## src/rtl/mult_hp_arbiter_pkg.sv

```systemverilog
// rtl/mult_hp_arbiter_pkg.sv - shared half-precision constants and arbiter helpers
//
// Purpose: constants common to the half-precision multiplier and its arbiter,
//          plus the width function used for the round-robin pointer.
// Ports:   none (package).
package mult_hp_arbiter_pkg;

    localparam int HP_W        = 16;
    localparam int HP_EXP_BIAS = 15;
    localparam logic [HP_W-1:0] HP_ONE = 16'h3C00;

    // Pointer width for a round-robin over n requesters; never narrower than one bit.
    function automatic int rr_ptr_w(input int n);
        return (n <= 2) ? 1 : $clog2(n);
    endfunction

endpackage

```

## src/rtl/mult_hp_rr_arb.sv

```systemverilog
// rtl/mult_hp_rr_arb.sv - combinational round-robin priority select
//
// Purpose: picks the first asserted request at or above the pointer, wrapping
//          from NUM_REQ-1 back to 0.
// Ports:
//   req_i   [NUM_REQ-1:0]  request vector
//   ptr_i   [PW-1:0]       highest-priority index this cycle
//   gnt_o   [NUM_REQ-1:0]  one-hot grant, zero when no request
//   idx_o   [PW-1:0]       encoded index of the grant
//   any_o                  a grant was issued
module mult_hp_rr_arb
    import mult_hp_arbiter_pkg::*;
#(
    parameter int NUM_REQ = 4,
    parameter int PW      = rr_ptr_w(NUM_REQ)
) (
    input  logic [NUM_REQ-1:0] req_i,
    input  logic [PW-1:0]      ptr_i,
    output logic [NUM_REQ-1:0] gnt_o,
    output logic [PW-1:0]      idx_o,
    output logic               any_o
);

    logic [PW:0] sum;

    always_comb begin
        gnt_o = '0;
        idx_o = '0;
        any_o = 1'b0;
        sum   = '0;
        for (int off = 0; off < NUM_REQ; off++) begin
            sum = {1'b0, ptr_i} + (PW+1)'(off);
            if (sum >= (PW+1)'(NUM_REQ)) begin
                sum = sum - (PW+1)'(NUM_REQ);
            end
            if (!any_o && req_i[sum[PW-1:0]]) begin
                any_o                = 1'b1;
                gnt_o[sum[PW-1:0]]   = 1'b1;
                idx_o                = sum[PW-1:0];
            end
        end
    end

endmodule

```

## src/rtl/multhalfprecision.sv

```systemverilog
// rtl/multhalfprecision.sv - combinational IEEE half-precision multiplier
//
// Purpose: multiplies two binary16 values, truncating the mantissa.
//          Subnormal inputs are treated as zero and underflowing results are
//          flushed to signed zero. Infinity/NaN inputs and exponent overflow
//          raise o_Exception and return a signed infinity.
// Ports:
//   i_Factor1   [15:0]  operand A
//   i_Factor2   [15:0]  operand B
//   o_Product   [15:0]  A x B
//   o_Exception         overflow or non-finite operand
module multhalfprecision
    import mult_hp_arbiter_pkg::*;
(
    input  logic [HP_W-1:0] i_Factor1,
    input  logic [HP_W-1:0] i_Factor2,
    output logic [HP_W-1:0] o_Product,
    output logic            o_Exception
);

    logic        sign;
    logic [4:0]  exp_a, exp_b;
    logic [10:0] man_a, man_b;
    logic [21:0] man_prod;
    logic [9:0]  man_res;
    logic [7:0]  exp_res;

    always_comb begin
        sign     = i_Factor1[15] ^ i_Factor2[15];
        exp_a    = i_Factor1[14:10];
        exp_b    = i_Factor2[14:10];
        man_a    = {1'b1, i_Factor1[9:0]};
        man_b    = {1'b1, i_Factor2[9:0]};
        man_prod = 22'(man_a) * 22'(man_b);
        // Product of two [1,2) mantissas lies in [1,4); bit 21 means renormalise by one.
        man_res  = man_prod[21] ? man_prod[20:11] : man_prod[19:10];
        // Max exponent sum is 61, so bit 7 unambiguously flags a negative result.
        exp_res  = 8'(exp_a) + 8'(exp_b) + 8'(man_prod[21]) - 8'(HP_EXP_BIAS);

        o_Exception = 1'b0;
        o_Product   = {sign, exp_res[4:0], man_res};
        if (exp_a == 5'h1F || exp_b == 5'h1F) begin
            o_Exception = 1'b1;
            o_Product   = {sign, 5'h1F, 10'h000};
        end else if (exp_a == 5'h00 || exp_b == 5'h00) begin
            o_Product = {sign, 15'h0000};
        end else if (exp_res[7] || exp_res == 8'd0) begin
            o_Product = {sign, 15'h0000};
        end else if (exp_res >= 8'd31) begin
            o_Exception = 1'b1;
            o_Product   = {sign, 5'h1F, 10'h000};
        end
    end

endmodule

```

## src/rtl/mult_hp_arbiter.sv

```systemverilog
// rtl/mult_hp_arbiter.sv - round-robin shared half-precision multiplier, 2-stage pipeline
//
// Purpose: NUM_REQ requesters share one multhalfprecision through a round-robin
//          grant; operands register in S1, results in S2, delivered with backpressure.
// Optional: MULT_HP_ARBITER_EXC_CNT_EN adds o_ExcCount, a saturating count of
//           delivered results that carried an exception.
// Ports:
//   i_Clock, i_Reset              clock, synchronous active-high reset
//   i_ReqValid  [NUM_REQ-1:0]     per-requester operand valid
//   i_Factor1/2 [16*NUM_REQ-1:0]  packed operands, lane k at [16k+15:16k]
//   o_ReqReady  [NUM_REQ-1:0]     one-hot accept
//   o_Valid, i_Ready              result handshake
//   o_Product [15:0], o_Exception, o_Id [ID_W-1:0]  result payload
//   o_ExcCount [15:0]             exception count (optional)
module mult_hp_arbiter
    import mult_hp_arbiter_pkg::*;
#(
    parameter int NUM_REQ = 4,
    parameter int ID_W    = 2
) (
    input  logic                    i_Clock,
    input  logic                    i_Reset,
    input  logic [NUM_REQ-1:0]      i_ReqValid,
    input  logic [HP_W*NUM_REQ-1:0] i_Factor1,
    input  logic [HP_W*NUM_REQ-1:0] i_Factor2,
    output logic [NUM_REQ-1:0]      o_ReqReady,
    output logic                    o_Valid,
    input  logic                    i_Ready,
    output logic [HP_W-1:0]         o_Product,
    output logic                    o_Exception,
`ifdef MULT_HP_ARBITER_EXC_CNT_EN
    output logic [15:0]             o_ExcCount,
`endif
    output logic [ID_W-1:0]         o_Id
);

    localparam int PW = rr_ptr_w(NUM_REQ);

    logic              s1_valid_q, s1_valid_d;
    logic [HP_W-1:0]   s1_f1_q, s1_f1_d, s1_f2_q, s1_f2_d;
    logic [ID_W-1:0]   s1_id_q, s1_id_d;
    logic              s2_valid_q, s2_valid_d;
    logic [HP_W-1:0]   prod_q, prod_d;
    logic              exc_q, exc_d;
    logic [ID_W-1:0]   id_q, id_d;
    logic [PW-1:0]     ptr_q, ptr_d;

    logic              s1_adv, s2_adv, transfer;
    logic [NUM_REQ-1:0] req_gated, gnt;
    logic [PW-1:0]     gnt_idx;
    logic [HP_W-1:0]   sel_f1, sel_f2, mul_prod;
    logic              mul_exc;

    assign s2_adv = !s2_valid_q | i_Ready;
    assign s1_adv = !s1_valid_q | s2_adv;

    // No grants while S1 cannot move, and none during the reset cycle.
    assign req_gated = i_ReqValid & {NUM_REQ{s1_adv & !i_Reset}};

    mult_hp_rr_arb #(.NUM_REQ(NUM_REQ), .PW(PW)) u_arb (
        .req_i (req_gated),
        .ptr_i (ptr_q),
        .gnt_o (gnt),
        .idx_o (gnt_idx),
        .any_o (transfer)
    );

    assign o_ReqReady = gnt;

    // One-hot AND-OR operand select.
    always_comb begin
        sel_f1 = '0;
        sel_f2 = '0;
        for (int k = 0; k < NUM_REQ; k++) begin
            sel_f1 = sel_f1 | (i_Factor1[k*HP_W +: HP_W] & {HP_W{gnt[k]}});
            sel_f2 = sel_f2 | (i_Factor2[k*HP_W +: HP_W] & {HP_W{gnt[k]}});
        end
    end

    multhalfprecision u_mul (
        .i_Factor1   (s1_f1_q),
        .i_Factor2   (s1_f2_q),
        .o_Product   (mul_prod),
        .o_Exception (mul_exc)
    );

    always_comb begin
        ptr_d      = ptr_q;
        s1_valid_d = s1_valid_q;
        s1_f1_d    = s1_f1_q;
        s1_f2_d    = s1_f2_q;
        s1_id_d    = s1_id_q;
        s2_valid_d = s2_valid_q;
        prod_d     = prod_q;
        exc_d      = exc_q;
        id_d       = id_q;

        if (transfer) begin
            ptr_d      = (gnt_idx == PW'(NUM_REQ-1)) ? '0 : gnt_idx + PW'(1);
            s1_valid_d = 1'b1;
            s1_f1_d    = sel_f1;
            s1_f2_d    = sel_f2;
            s1_id_d    = ID_W'(gnt_idx);
        end else if (s1_adv) begin
            s1_valid_d = 1'b0;
        end

        if (s2_adv) begin
            s2_valid_d = s1_valid_q;
            if (s1_valid_q) begin
                prod_d = mul_prod;
                exc_d  = mul_exc;
                id_d   = s1_id_q;
            end
        end
    end

    always_ff @(posedge i_Clock) begin
        if (i_Reset) begin
            ptr_q      <= '0;
            s1_valid_q <= 1'b0;
            s1_f1_q    <= '0;
            s1_f2_q    <= '0;
            s1_id_q    <= '0;
            s2_valid_q <= 1'b0;
            prod_q     <= '0;
            exc_q      <= 1'b0;
            id_q       <= '0;
        end else begin
            ptr_q      <= ptr_d;
            s1_valid_q <= s1_valid_d;
            s1_f1_q    <= s1_f1_d;
            s1_f2_q    <= s1_f2_d;
            s1_id_q    <= s1_id_d;
            s2_valid_q <= s2_valid_d;
            prod_q     <= prod_d;
            exc_q      <= exc_d;
            id_q       <= id_d;
        end
    end

    assign o_Valid     = s2_valid_q;
    assign o_Product   = prod_q;
    assign o_Exception = exc_q;
    assign o_Id        = id_q;

`ifdef MULT_HP_ARBITER_EXC_CNT_EN
    logic [15:0] exc_cnt_q, exc_cnt_d;

    always_comb begin
        exc_cnt_d = exc_cnt_q;
        if (s2_valid_q && i_Ready && exc_q && exc_cnt_q != 16'hFFFF) begin
            exc_cnt_d = exc_cnt_q + 16'd1;
        end
    end

    always_ff @(posedge i_Clock) begin
        if (i_Reset) begin
            exc_cnt_q <= '0;
        end else begin
            exc_cnt_q <= exc_cnt_d;
        end
    end

    assign o_ExcCount = exc_cnt_q;
`endif

endmodule

```

## config.mk

```make
export PLATFORM = ihp-sg13g2
export DESIGN_NAME = mult_hp_arbiter
export DESIGN_NICKNAME = d
export VERILOG_FILES = /design/src/rtl/mult_hp_arbiter_pkg.sv /design/src/rtl/mult_hp_rr_arb.sv /design/src/rtl/multhalfprecision.sv /design/src/rtl/mult_hp_arbiter.sv
export SDC_FILE = /design/constraint.sdc
export NUM_CORES = 1
export LEC_CHECK = 0
export BUFFER_PORTS_ARGS = -buffer_cell sg13g2_buf_2
export CORE_MARGIN = 25
export CORE_UTILIZATION = 58
export DETAILED_ROUTE_END_ITERATION = 8
export GPL_TIMING_DRIVEN = 0
export HOLD_SLACK_MARGIN = 0.08
export PLACE_DENSITY = 0.77
export SYNTH_ARGS = -nofsm -noshare
export SYNTH_HDL_FRONTEND = slang
export SYNTH_SLANG_ARGS = --single-unit
```

## constraint.sdc

```tcl
create_clock -name i_Clock -period 4.65 [get_ports i_Clock]
set_input_delay 1.1625 -clock i_Clock [delete_from_list [all_inputs] [get_ports i_Clock]]
set_output_delay 1.1625 -clock i_Clock [all_outputs]
set_load 0.02 [all_outputs]
```

Word-level counts from Yosys, hierarchy flattened
Index checks and enable logic that the tools add are counted.
{"block": "totals", "register_bits": 57, "in_bits": 135, "wordCells": 124, "output_inout_bits": 24}
{"block": "classes", "reduce_logical": 21, "mul": 1, "n_mux": 44, "addsub": 11, "order_cmp": 13, "n_bitwise": 22, "n_eq_ne": 3}
{"operator": "16-bit bitwise AND", "count": 8}
{"operator": "16-bit OR", "count": 6}
{"operator": "15-bit two-way mux", "count": 4}
{"operator": "11-bit by 11-bit multiplier with 22-bit output", "count": 1}
{"operator": "1-bit two-way mux", "count": 18}
{"operator": "2-bit two-way mux", "count": 9}
{"operator": "4-bit two-way mux", "count": 4}
{"operator": "2-bit by 3-bit < comparator with 1-bit output, second input constant", "count": 4}
{"operator": "4-bit OR", "count": 3}
{"operator": "5-bit equality test, second input constant", "count": 2}
{"operator": "5-bit zero test", "count": 2}
{"operator": "10-bit two-way mux", "count": 1}
{"operator": "3-bit greater-or-equal comparator, second input constant", "count": 3}
{"operator": "8-bit by 1-bit adder with 8-bit output", "count": 1}
{"operator": "1-bit binary-select mux with 2-bit select", "count": 4}
{"operator": "1-bit demux with 2-bit select", "count": 4}
{"operator": "2-bit by 1-bit greater-or-equal comparator with 1-bit output, second input constant", "count": 4}
{"operator": "8-bit by 5-bit greater-or-equal comparator with 1-bit output, second input constant", "count": 1}
{"operator": "8-bit zero test", "count": 1}
{"operator": "2-bit by 1-bit subtractor with 2-bit output, second input constant", "count": 4}
{"operator": "8-bit by 4-bit subtractor with 8-bit output, second input constant", "count": 1}
{"operator": "1-bit logical AND", "count": 7}
{"operator": "2-bit by 2-bit adder with 3-bit output, second input constant", "count": 2}
{"operator": "5-bit by 5-bit adder with 6-bit output", "count": 1}
{"operator": "other kinds (12)", "count": 20}

Logic depth before layout (Yosys ltp)
Gate-level depths: netlist of the first run.
{"block": "depth", "ltp_word": 21, "depth_mapped": 30}

Modules after synthesis
From an unflattened synthesis of the first run, not the netlist that was laid out.
{"block": "unflattened", "hier_cells": 1684, "hier_area_um2": 19771.2}
{"mod": "multhalfprecision", "area_each_um2": 13421.5, "cells_per_inst": 1312, "instances": 1}
{"mod": "mult_hp_arbiter", "area_each_um2": 6032.3, "cells_per_inst": 337, "instances": 1}
{"mod": "mult_hp_rr_arb", "area_each_um2": 317.5, "cells_per_inst": 35, "instances": 1}

Worst setup path after synthesis of the first run
Ideal clock, no wire load.
{"block": "synth_timing", "path_type": "input to output", "from": "input i_Ready", "to": "output o_ReqReady[2]", "required_ns": 3.488, "n_path_buf": 4, "setup_slack_ns": 1.169, "t_arrival_ns": 2.318, "path_stages": 10, "path_cell_list": "nor2b_1 > a21oi_1 > buf_1 > nand2_1 > a21oi_1 > o21ai_1 > nor2b_1 > buf_1 > buf_1 > buf_1"}
{"block": "synth_via", "elab_chain_cells": 16}
{"element": "from (decl)", "line_no": "mult_hp_arbiter.sv:28", "text": "input logic i_Ready,"}
{"element": "1-bit OR (*)", "line_no": "mult_hp_arbiter.sv:54", "text": "assign s2_adv = !s2_valid_q | i_Ready;"}
{"element": "1-bit OR (*)", "line_no": "mult_hp_arbiter.sv:55", "text": "assign s1_adv = !s1_valid_q | s2_adv;"}
{"element": "1-bit bitwise AND (*)", "line_no": "mult_hp_arbiter.sv:58", "text": "assign req_gated = i_ReqValid & {NUM_REQ{s1_adv & !i_Reset}};"}
{"element": "4-bit bitwise AND (*)", "line_no": "mult_hp_arbiter.sv:58"}
{"element": "1-bit binary-select mux with 2-bit select", "line_no": "mult_hp_rr_arb.sv:36", "text": "if (!any_o && req_i[sum[PW-1:0]]) begin"}
{"element": "1-bit two-way mux (implied by the code)", "line_no": "mult_hp_rr_arb.sv:36"}
{"element": "1-bit two-way mux", "line_no": "mult_hp_rr_arb.sv:36"}
{"element": "1-bit zero test", "line_no": "mult_hp_rr_arb.sv:36"}
{"element": "1-bit logical AND", "line_no": "mult_hp_rr_arb.sv:36"}
{"element": "1-bit two-way mux", "line_no": "mult_hp_rr_arb.sv:36"}
{"element": "1-bit zero test", "line_no": "mult_hp_rr_arb.sv:36"}
{"element": "1-bit logical AND", "line_no": "mult_hp_rr_arb.sv:36"}
{"element": "1-bit two-way mux", "line_no": "mult_hp_rr_arb.sv:36"}
{"element": "1-bit zero test", "line_no": "mult_hp_rr_arb.sv:36"}
{"element": "1-bit logical AND", "line_no": "mult_hp_rr_arb.sv:36"}
{"element": "4-bit two-way mux (*)", "line_no": "mult_hp_rr_arb.sv:36"}
{"element": "to (decl)", "line_no": "mult_hp_arbiter.sv:26", "text": "output logic [NUM_REQ-1:0] o_ReqReady,"}
Every way passes the cells marked *; elsewhere a longest branch is shown, timed or not. The select of a mux whose other input is x is not followed.

Worst setup path in the final report of the first run
{"block": "layout_timing", "from": "register s1_f1_q[3]", "to": "register prod_q[1] (netlist: o_Product[1])"}
{"block": "layout_via", "elab_chain_cells": 8}
{"element": "from (decl)", "line_no": "mult_hp_arbiter.sv:40", "text": "logic [HP_W-1:0] s1_f1_q, s1_f1_d, s1_f2_q, s1_f2_d;"}
{"element": "from (signal assigned)", "line_no": "mult_hp_arbiter.sv:122", "text": "s1_f1_q <= '0;"}
{"element": "from (signal assigned)", "line_no": "mult_hp_arbiter.sv:132", "text": "s1_f1_q <= s1_f1_d;"}
{"element": "11-bit by 11-bit multiplier with 22-bit output (*)", "line_no": "multhalfprecision.sv:34", "text": "man_prod = 22'(man_a) * 22'(man_b);"}
{"element": "8-bit by 1-bit adder with 8-bit output", "line_no": "multhalfprecision.sv:38", "text": "exp_res = 8'(exp_a) + 8'(exp_b) + 8'(man_prod[21]) - 8'(HP_EXP_BIAS);"}
{"element": "8-bit by 4-bit subtractor with 8-bit output", "line_no": "multhalfprecision.sv:38"}
{"element": "8-bit by 5-bit greater-or-equal comparator with 1-bit output or 8-bit zero test (tied branches)", "line_no": "multhalfprecision.sv:49, multhalfprecision.sv:47"}
{"element": "15-bit two-way mux or 1-bit logical OR (tied branches)", "line_no": "multhalfprecision.sv:49, multhalfprecision.sv:47"}
{"element": "15-bit two-way mux (*)", "line_no": "multhalfprecision.sv:47", "text": "end else if (exp_res[7] || exp_res == 8'd0) begin"}
{"element": "15-bit two-way mux (*)", "line_no": "multhalfprecision.sv:45", "text": "end else if (exp_a == 5'h00 || exp_b == 5'h00) begin"}
{"element": "15-bit two-way mux (*)", "line_no": "multhalfprecision.sv:42", "text": "if (exp_a == 5'h1F || exp_b == 5'h1F) begin"}
{"element": "to (signal assigned)", "line_no": "mult_hp_arbiter.sv:136", "text": "prod_q <= prod_d;"}
{"element": "to (decl)", "line_no": "mult_hp_arbiter.sv:43", "text": "logic [HP_W-1:0] prod_q, prod_d;"}
Every way passes the cells marked *; elsewhere a longest branch is shown, timed or not.
A chain may end at the register's enable or synchronous reset.

==> flow_summary.json, run 1 <==
{
  "place_congestion": 0.618,
  "p_leak_nw": 745,
  "tns_ps": 0,
  "ys_warn_count": 1,
  "overflow": 0,
  "yosysSeqAreaShare_pct": 14.0,
  "required_ps": 4820,
  "pwr-share-clk_pct": 26.6,
  "portBuffers": 158,
  "fanout_violations": 1,
  "synth_area_sq_mm": 0.0200,
  "grt_pass1_vias": 12900,
  "max_freq_mhz": 227,
  "numCtsBuffers": 17,
  "crit_top_cell": "buf_2",
  "die_area_sq_mm": 0.0555,
  "grt_pass1_wl_microns": 87500,
  "synth_area_per_cell_sq_um": 11.6,
  "status": "finished, violations left",
  "clockBufferDepth": 2,
  "synth_top_area_cell": "dfrbpq_1",
  "p_comb_share_pct": 47.0,
  "clk_pin_slew_ps": 30,
  "hold_path.class": "reg -> reg",
  "h-tree-depth": 4,
  "die_w_microns": 236,
  "num_rows": 48,
  "ioPinCount": 159,
  "netSwitchingPower_mw": 0.964,
  "syn_inst": 1725,
  "yosys.cell_types.count": 36,
  "diodes": 0,
  "cpLargestDelayFamily": "buffers and inverters",
  "fin_crit_ps": 4400,
  "slowest_delay_ps": 210,
  "clkLatencyLatePin_ps": 300,
  "via_count": 13900,
  "end_kind": "flip-flop",
  "p_sw_share_pct": 35.0,
  "hold_buffers": 0,
  "maxCapViolCount": 0,
  "p_seq_share_pct": 26.5,
  "cts_tree": "built",
  "dr.pass1.iters": 5,
  "ys.flop_type": "dfrbpq_1",
  "tap_cells": 0,
  "fill_cells": 1776,
  "synth_seq_cells": 57,
  "maxSlewHeadroom_pct": 88.0,
  "hold_viol_final": 0,
  "path_buf_inv": 16,
  "drc": 0,
  "power.density_mw_per_mm2": 116,
  "internal_power_mw": 1.79,
  "drt_iter0_drc": 1411,
  "yosysTopAreaCellShare_pct": 14.0,
  "hpwl_microns": 48600,
  "violations": "fanout limit",
  "routed_wirelength_microns": 58500,
  "grt_max_degree": 17,
  "synthTopCellsByArea": "dfrbpq_1 14%, xnor2_1 8.3%, a221oi_1 8.1%",
  "path_max_fanout": 8,
  "wire_per_inst_microns": 27.8,
  "maxSlewViolCount": 0,
  "drtAntennaViolNets": 0,
  "drive_gt1_share_pct": 16.4,
  "tightest_slew_ps": 301,
  "routed_via_density": 6.61,
  "areaGrowthSynthToFinish_pct": 19.2,
  "initial_core_util_pct": 59.6,
  "clock-root-buffer": "buf_8",
  "slowest_stage": "or4_1",
  "irDropWorstVdd_uv": 3910,
  "coreArea_sq_mm": 0.0335,
  "finalSetupViolations": 0,
  "hold-worst-slack_ps": 281,
  "clock_sinks": 57,
  "grtUsageTotal_pct": 13.6,
  "chipHeight_microns": 236,
  "fin_crit_sh_pct": 94.6,
  "arrival_ps": 4570,
  "clock_skew_ps": 9.01,
  "antenna_found_initial": 0,
  "crit_type": "reg -> reg",
  "nNetsFinal": 2237,
  "start_kind": "flip-flop"
}
## synth_stat cells (49+ instances only)
cell,n
xnor2_1,114
nor3_1,51
nand2b_1,68
dfrbpq_1,57
nor2_1,100
and2_1,49
nand2_1,213
o21ai_1,140
nand3_1,54
a22oi_1,51
a221oi_1,112
inv_1,57
a21o_1,53
buf_1,128
a21oi_1,107
## layer usage
layer / wire (microns) / vias to the layer above / global-route usage [%]
Metal3: 27000 / 907 / 22.9
Metal4: 5440 / 67 / 0.783
Metal5: 735 / - / 0.258
Metal1: - / 6737 / -
Metal2: 25400 / 6217 / 31.5
## path summary, 6_finish.rpt
kind | end | depth (start not counted) | slack (ps) | start
worst max-delay path | o_Product[1] | 34 | 250 | s1_f1_q[3]
worst max register to register | o_Product[1] | 34 | 250 | s1_f1_q[3]
worst min register to register | o_Product[0] | 2 | 280 | o_Product[0]
worst min-delay path | o_Product[0] | 2 | 280 | o_Product[0]
## stage by stage
stage | util, % | cells | setup slack, ps | power, mW | instance area (sq um)
6_report | 71.0 | 2107 | 251 | 2.75 | 23800
5_1_grt | 71.0 | 2107 | -13.6 | 2.89 | 23800
4_1_cts | 70.1 | 2082 | 8.80 | 2.69 | 23500
3_5_place_dp | 67.5 | 2051 | -356 | 1.94 | 22600
3_3_place_gp | 65.1 | 1939 | 640 | 1.86 | 21800
2_1_floorplan | - | 1781 | 1170 | 1.61 | 20400
## sequential cells by signal, indices dropped and copies added, names as in the netlist
register and flops:
o_Product 16, s1_id_q 2, ptr_q 2, s1_f1_q 16, o_Exception 1, s1_valid_q 1, o_Valid 1, s1_f2_q 16
o_Id 2
## repair_timing
item | in CTS | in global routing
gates cloned | 0 | 0
hold endpoints to repair | 0 | 0
setup buffers | 7 | 25
endpoints found under the setup margin | 16 | 16
pin swaps | 8 | 23
gates resized for setup | 13 | 44
## worst register-to-register path, delay by kind of cell (launching register included)
kind            cells  stage delay [ps]
xor+xnor            5              750
flops               1              190
buf+inv            16             1920
simple gates        6              550
compound gates      7              890
## power groups by stage
stage	Sequential [mW]	Clock (mW)	Combinational (mW)
after floorplan	0.736	0	0.877
after global placement	0.733	0	1.13
after detailed placement	0.734	0	1.20
after CTS	0.728	0.741	1.22
after global routing	0.730	0.767	1.39
final	0.728	0.731	1.29
## logic make-up after synthesis
logic type,count (synthesis),synth area share [%]
buffers and inverters,290,14.4
DFF,57,14.0
AOI/OAI and AO/OA,469,25.9
xor gates and xnor gates,158,11.5
and+or+nand+nor,732,32.5
other,1,0.0363
muxes,18,1.64
## cell type report
class | instances | area, sq um | share of cell area, %
plain buffers | 231 | 2570 | 10.8
clock buffers | 17 | 749 | 3.15
clock inverters | 7 | 38.1 | 0.160
inverters | 59 | 328 | 1.38
multi-input cells | 1377 | 14300 | 60.2
flip-flops and latches | 57 | 2790 | 11.7
tie cells | 57 | 414 | 1.74
repair buffers | 302 | 2580 | 10.8
## placed cells by master, fill, tap and decap left out, types with 35 or more instances in the layout
| cell type | n |
|---|---|
| and2_1 | 49 |
| a21oi_1 | 106 |
| nand2b_1 | 68 |
| nor2b_1 | 35 |
| xnor2_1 | 114 |
| inv_1 | 64 |
| tiehi | 57 |
| xor2_1 | 44 |
| nor3_1 | 51 |
| nor2_1 | 98 |
| a22oi_1 | 51 |
| o21ai_1 | 140 |
| a221oi_1 | 112 |
| a21o_1 | 53 |
| buf_1 | 223 |
| buf_2 | 248 |
| nand2_1 | 211 |
| dfrbpq_1 | 57 |
| nand3_1 | 54 |
(Power assumes the default switching activity.)
==> run 2: changes to the inputs <==
BUFFER_PORTS_ARGS = -buffer_cell sg13g2_buf_1   (was -buffer_cell sg13g2_buf_2)
==> run 2 against run 1 <==
  * The flow still finishes with violations (fanout limit)
  * Flip-flop and latch count unchanged
  * Total power down 0.43%
  * Cell count up 0.19%
  * Clock skew up 2.7 ps
  * Critical path type unchanged
  * Largest cell class unchanged
==> flow_summary.json, run 2 (synthesis results as in run 1) <==
{
  "h-tree-depth": 4,
  "drc": 0,
  "die_w_microns": 236,
  "clockBufferDepth": 2,
  "required_ps": 4820,
  "via_count": 14000,
  "register_area_sq_mm": 0.00279,
  "rr_startpoint": "s1_f2_q[9]",
  "irDropWorstVdd_uv": 5430,
  "place_congestion": 0.619,
  "end_kind": "flip-flop",
  "hold_start": "o_Product[0]",
  "hold_path.class": "reg -> reg",
  "grtUsageTotal_pct": 13.6,
  "placedCellCount": 2051,
  "maxCapViolCount": 0,
  "tap_cells": 0,
  "coreArea_sq_mm": 0.0335,
  "portBuffers": 158,
  "grt_max_degree": 17,
  "drive_gt1_share_pct": 8.57,
  "p_seq_share_pct": 26.6,
  "status": "finished, violations left",
  "final_cell_mix": "392 x buf_1, 212 x nand2_1, 140 x o21ai_1",
  "finalSetupViolations": 0,
  "fanout_violations": 1,
  "wire_per_inst_microns": 27.5,
  "areaGrowthSynthToFinish_pct": 17.8,
  "num_rows": 48,
  "clk_pin_slew_ps": 30,
  "drt_iter0_drc": 1423,
  "finalPower_mw": 2.74,
  "multi_input_area_sq_mm": 0.0143,
  "clock_sinks": 57,
  "ioPinCount": 159,
  "reg2reg_depth": 35,
  "layout_commonest_cell": "buf_1",
  "clock-root-buffer": "buf_8",
  "chipHeight_microns": 236,
  "maxSlewHeadroom_pct": 86.9,
  "start_kind": "flip-flop",
  "p_sw_share_pct": 35.3,
  "slowest_delay_ps": 220,
  "fill_cells": 1820,
  "die_area_sq_mm": 0.0555,
  "tightest_slew_ps": 328,
  "preCtsSetupSlack_ps": -305,
  "p_comb_share_pct": 46.8,
  "violations": "fanout limit",
  "finish.utilization_pct": 70.2,
  "nNetsFinal": 2241,
  "setup_slack_ps": 203,
  "p_leak_nw": 747,
  "final_cells": 2111,
  "internal_power_mw": 1.77,
  "initial_core_util_pct": 59.6,
  "power.density_mw_per_mm2": 117,
  "hold_viol_final": 0,
  "path_max_fanout": 8,
  "fin_crit_ps": 4450,
  "max_freq_mhz": 225,
  "hpwl_microns": 48200,
  "routed_wirelength_microns": 58100,
  "hold-worst-slack_ps": 279,
  "tns_ps": 0,
  "overflow": 0,
  "crit_type": "reg -> reg",
  "maxSlewViolCount": 0,
  "routed_via_density": 6.64,
  "clkLatencyLatePin_ps": 300,
  "slowest_stage": "or4_1",
  "diodes": 0,
  "r2r-end": "o_Product[7]",
  "placed_cell_area_sq_mm": 0.0223,
  "drtAntennaViolNets": 0,
  "hold_end": "o_Product[0]",
  "hold_buffers": 0,
  "cts_tree": "built",
  "fin_crit_sh_pct": 95.6,
  "finish.instance_area_sq_mm": 0.0235,
  "hold_depth": 2,
  "arrival_ps": 4620,
  "grt_pass1_vias": 12900,
  "crit_top_cell": "buf_2",
  "dr.pass1.iters": 5,
  "pwr-share-clk_pct": 26.6,
  "antenna_found_initial": 1,
  "clock_skew_ps": 11.8,
  "r2r_setup_slack_ps": 200,
  "grt_pass1_wl_microns": 87100,
  "netSwitchingPower_mw": 0.967,
  "numCtsBuffers": 17
}
## run 2: cell types whose count changed in the layout (fill, tap and decap cells not counted), sizes merged
cell / before / now
buf: 550 / 554
## run 2: final cells by class
class                   count  area share [%]
tie cells                  57            1.76
multi-input cells        1377            60.9
plain buffers             231            10.9
inverters                  59            1.40
repair buffers            306            9.76
flip-flops and latches     57            11.9
clock buffers              17            3.19
clock inverters             7           0.162
## run 2: how the worst max path moves through the flow
stage,cells after the start,startpoint,to
after global routing,35,s1_f2_q[9],o_Product[1]
after global placement,12,i_Ready,o_ReqReady[2]
after floorplan,10,i_Ready,o_ReqReady[2]
after detailed placement,34,s1_f2_q[9],o_Product[1]
final,35,s1_f2_q[9],o_Product[7]
after CTS,31,s1_f2_q[8],o_Product[1]
## run 2: what timing repair did
item                                   CTS  global route
setup endpoints to repair               15            16
pin swaps                                6            23
setup buffers                            6            30
resized for setup                       12            35
endpoints found under the hold margin    0             0
## run 2: power groups by stage
| stage | logic, mW | registers, mW | clock network [mW] |
|---|---|---|---|
| floorplan | 0.877 | 0.736 | 0 |
| global placement | 1.12 | 0.732 | 0 |
| detailed placement | 1.19 | 0.734 | 0 |
| CTS | 1.21 | 0.728 | 0.741 |
| global route | 1.39 | 0.731 | 0.766 |
| finish | 1.28 | 0.728 | 0.730 |
## run 2: routing by layer
| layer | GRT usage, % | up-vias | wire, microns |
|---|---|---|---|
| Metal5 | 0.302 | - | 674 |
| Metal2 | 31.7 | 6355 | 25000 |
| Metal3 | 22.6 | 842 | 26900 |
| Metal4 | 0.735 | 64 | 5490 |
| Metal1 | - | 6748 | - |
## run 2: critical path, delay by kind of cell (launching register included)
family / cells / cell delay (ps)
buffers and inverters: 19 / 2180
AOI/OAI and AO/OA: 9 / 1030
DFF: 1 / 170
and+or+nand+nor: 6 / 780
xor gates and xnor gates: 1 / 140
==> run 3: changes to the inputs <==
CORE_ASPECT_RATIO = 1.2   (was unset)
CORE_UTILIZATION = 50   (was 58)
PLACE_DENSITY = 0.67   (was 0.77)
==> run 3 against run 2 <==
  * The run still ends with fanout limit unresolved
  * Register-to-register slack improved by 60 ps
  * Utilization down 10 points
  * Critical path depth decreased by 3
  * Sequential power is essentially flat
  * First-iteration DRC count down 0.98%
  * Largest cell class unchanged
  * Critical path type unchanged
  * Clock-buffer cell count is the same
  * Routed wire length fell by 1.3%
  * Via count shrank 1.6%
  * Global-route usage decreased by 1.7 points
  * Fmax rose by 1.3%
  * Clock power shrank 1%
  * Cell count did not move
==> flow_summary.json, run 3 (synthesis results as in run 1) <==
{
  "clockBufferDepth": 2,
  "routed_wirelength_microns": 57300,
  "status": "finished, violations left",
  "slowest_delay_ps": 230,
  "drt_iter0_drc": 1409,
  "diodes": 0,
  "dr.pass1.iters": 5,
  "crit_type": "reg -> reg",
  "num_rows": 57,
  "hold_buffers": 0,
  "wire_per_inst_microns": 27.2,
  "power.density_mw_per_mm2": 115,
  "irDropWorstVdd_uv": 2790,
  "fin_crit_ps": 4390,
  "drtAntennaViolNets": 0,
  "finalSetupViolations": 0,
  "nNetsFinal": 2241,
  "routed_via_density": 6.53,
  "drc": 0,
  "portBuffers": 158,
  "grtUsagemetal3_pct": 18.0,
  "path_max_fanout": 8,
  "start_kind": "flip-flop",
  "overflow": 0,
  "final_cells": 2111,
  "grt_max_degree": 17,
  "initial_core_util_pct": 51.0,
  "place_congestion": 0.612,
  "tightest_slew_ps": 353,
  "hold-worst-slack_ps": 279,
  "layout_commonest_cell": "buf_1",
  "clock_skew_ps": 9.57,
  "coreArea_sq_mm": 0.0392,
  "clock_sinks": 57,
  "die_w_microns": 232,
  "die_area_sq_mm": 0.0625,
  "grt_pass1_wl_microns": 87300,
  "grtUsageTotal_pct": 11.9,
  "grtUsagemetal2_pct": 29.8,
  "cts_tree": "built",
  "clk_pin_slew_ps": 30,
  "numCtsBuffers": 17,
  "max_freq_mhz": 228,
  "arrival_ps": 4550,
  "p_leak_nw": 1080,
  "crit_top_cell": "buf_2",
  "maxSlewViolCount": 0,
  "final_cell_mix": "392 x buf_1, 210 x nand2_1, 140 x o21ai_1",
  "hpwl_microns": 48600,
  "required_ps": 4810,
  "via_count": 13800,
  "fin_crit_sh_pct": 94.4,
  "chipHeight_microns": 269,
  "tap_cells": 0,
  "drive_gt1_share_pct": 8.62,
  "finalPower_mw": 2.71,
  "slowest_stage": "xnor2_1",
  "hold_viol_final": 0,
  "maxSlewHeadroom_pct": 85.9,
  "violations": "fanout limit",
  "areaGrowthSynthToFinish_pct": 17.9,
  "antenna_found_initial": 1,
  "h-tree-depth": 4,
  "ioPinCount": 159,
  "fanout_violations": 1,
  "clkLatencyLatePin_ps": 300,
  "grt_busiest_layer": "Metal2",
  "maxCapViolCount": 0,
  "grt_pass1_vias": 12800,
  "placedCellCount": 2051,
  "use_metal4_pct": 1.35,
  "end_kind": "flip-flop",
  "hold_path.class": "reg -> reg",
  "clock-root-buffer": "buf_8"
}
[run 3: cell types whose count changed in the layout (fill, tap and decap cells not counted)]
cell / before / now
nand2b_2: 1 / 0
buf_2: 86 / 82
buf_4: 26 / 30
nand2_2: 4 / 6
nand2b_1: 67 / 68
nand2_1: 212 / 210
[run 3: final timing paths]
path                      from           end  slack, ps  depth (start not counted)
setup / recovery    s1_f1_q[2]  o_Product[3]        260                         32
hold / removal    o_Product[0]  o_Product[0]        280                          2
setup reg to reg    s1_f1_q[2]  o_Product[3]        260                         32
hold reg to reg   o_Product[0]  o_Product[0]        280                          2
[run 3: power breakdown]
part	internal (mW)	switching, mW
clock	0.518	0.203
combinational	0.534	0.727
sequential	0.717	0.0112
[run 3: metal layers]
metal   wire (microns)  vias up
Metal1               -     6756
Metal2           26700     6236
Metal3           24400      753
Metal4            5790       34
Metal5             377        -
[run 3: stage by stage]
stage	cell area (sq um)	setup slack (ps)	utilization (%)	TNS [ps]
finish	23500	260	60.1	0
global route	23500	-12.5	60.1	-38.1
CTS	23200	0.502	59.1	0
detailed placement	22300	-384	57.0	-3840
global placement	21500	622	54.9	0
floorplan	20400	1170	-	0
[run 3: area by class of cell]
| type | instances | area (sq um) |
|---|---|---|
| Tie cell | 57 | 414 |
| Clock buffer | 17 | 749 |
| Buffer | 231 | 2570 |
| Multi-Input combinational cell | 1377 | 14300 |
| Fill cell | 2334 | 15600 |
| Sequential cell | 57 | 2790 |
| Inverter | 59 | 328 |
| Clock inverter | 7 | 38.1 |
| Timing Repair Buffer | 306 | 2320 |
[run 3: worst max-delay path, delay by kind of cell (launching register included)]
family / cells / cell delay [ps]
buffers and inverters: 15 / 1720
AO/OA/AOI/OAI: 8 / 940
XOR/XNOR: 5 / 830
AND/OR/NAND/NOR: 4 / 570
flip-flops: 1 / 180
[run 3: what timing repair did]
action                     in CTS  in global routing
setup buffers                   4                 32
pin swaps                       5                 27
resized for setup               9                 42
cloned                          0                  0
setup endpoints to repair      16                 16
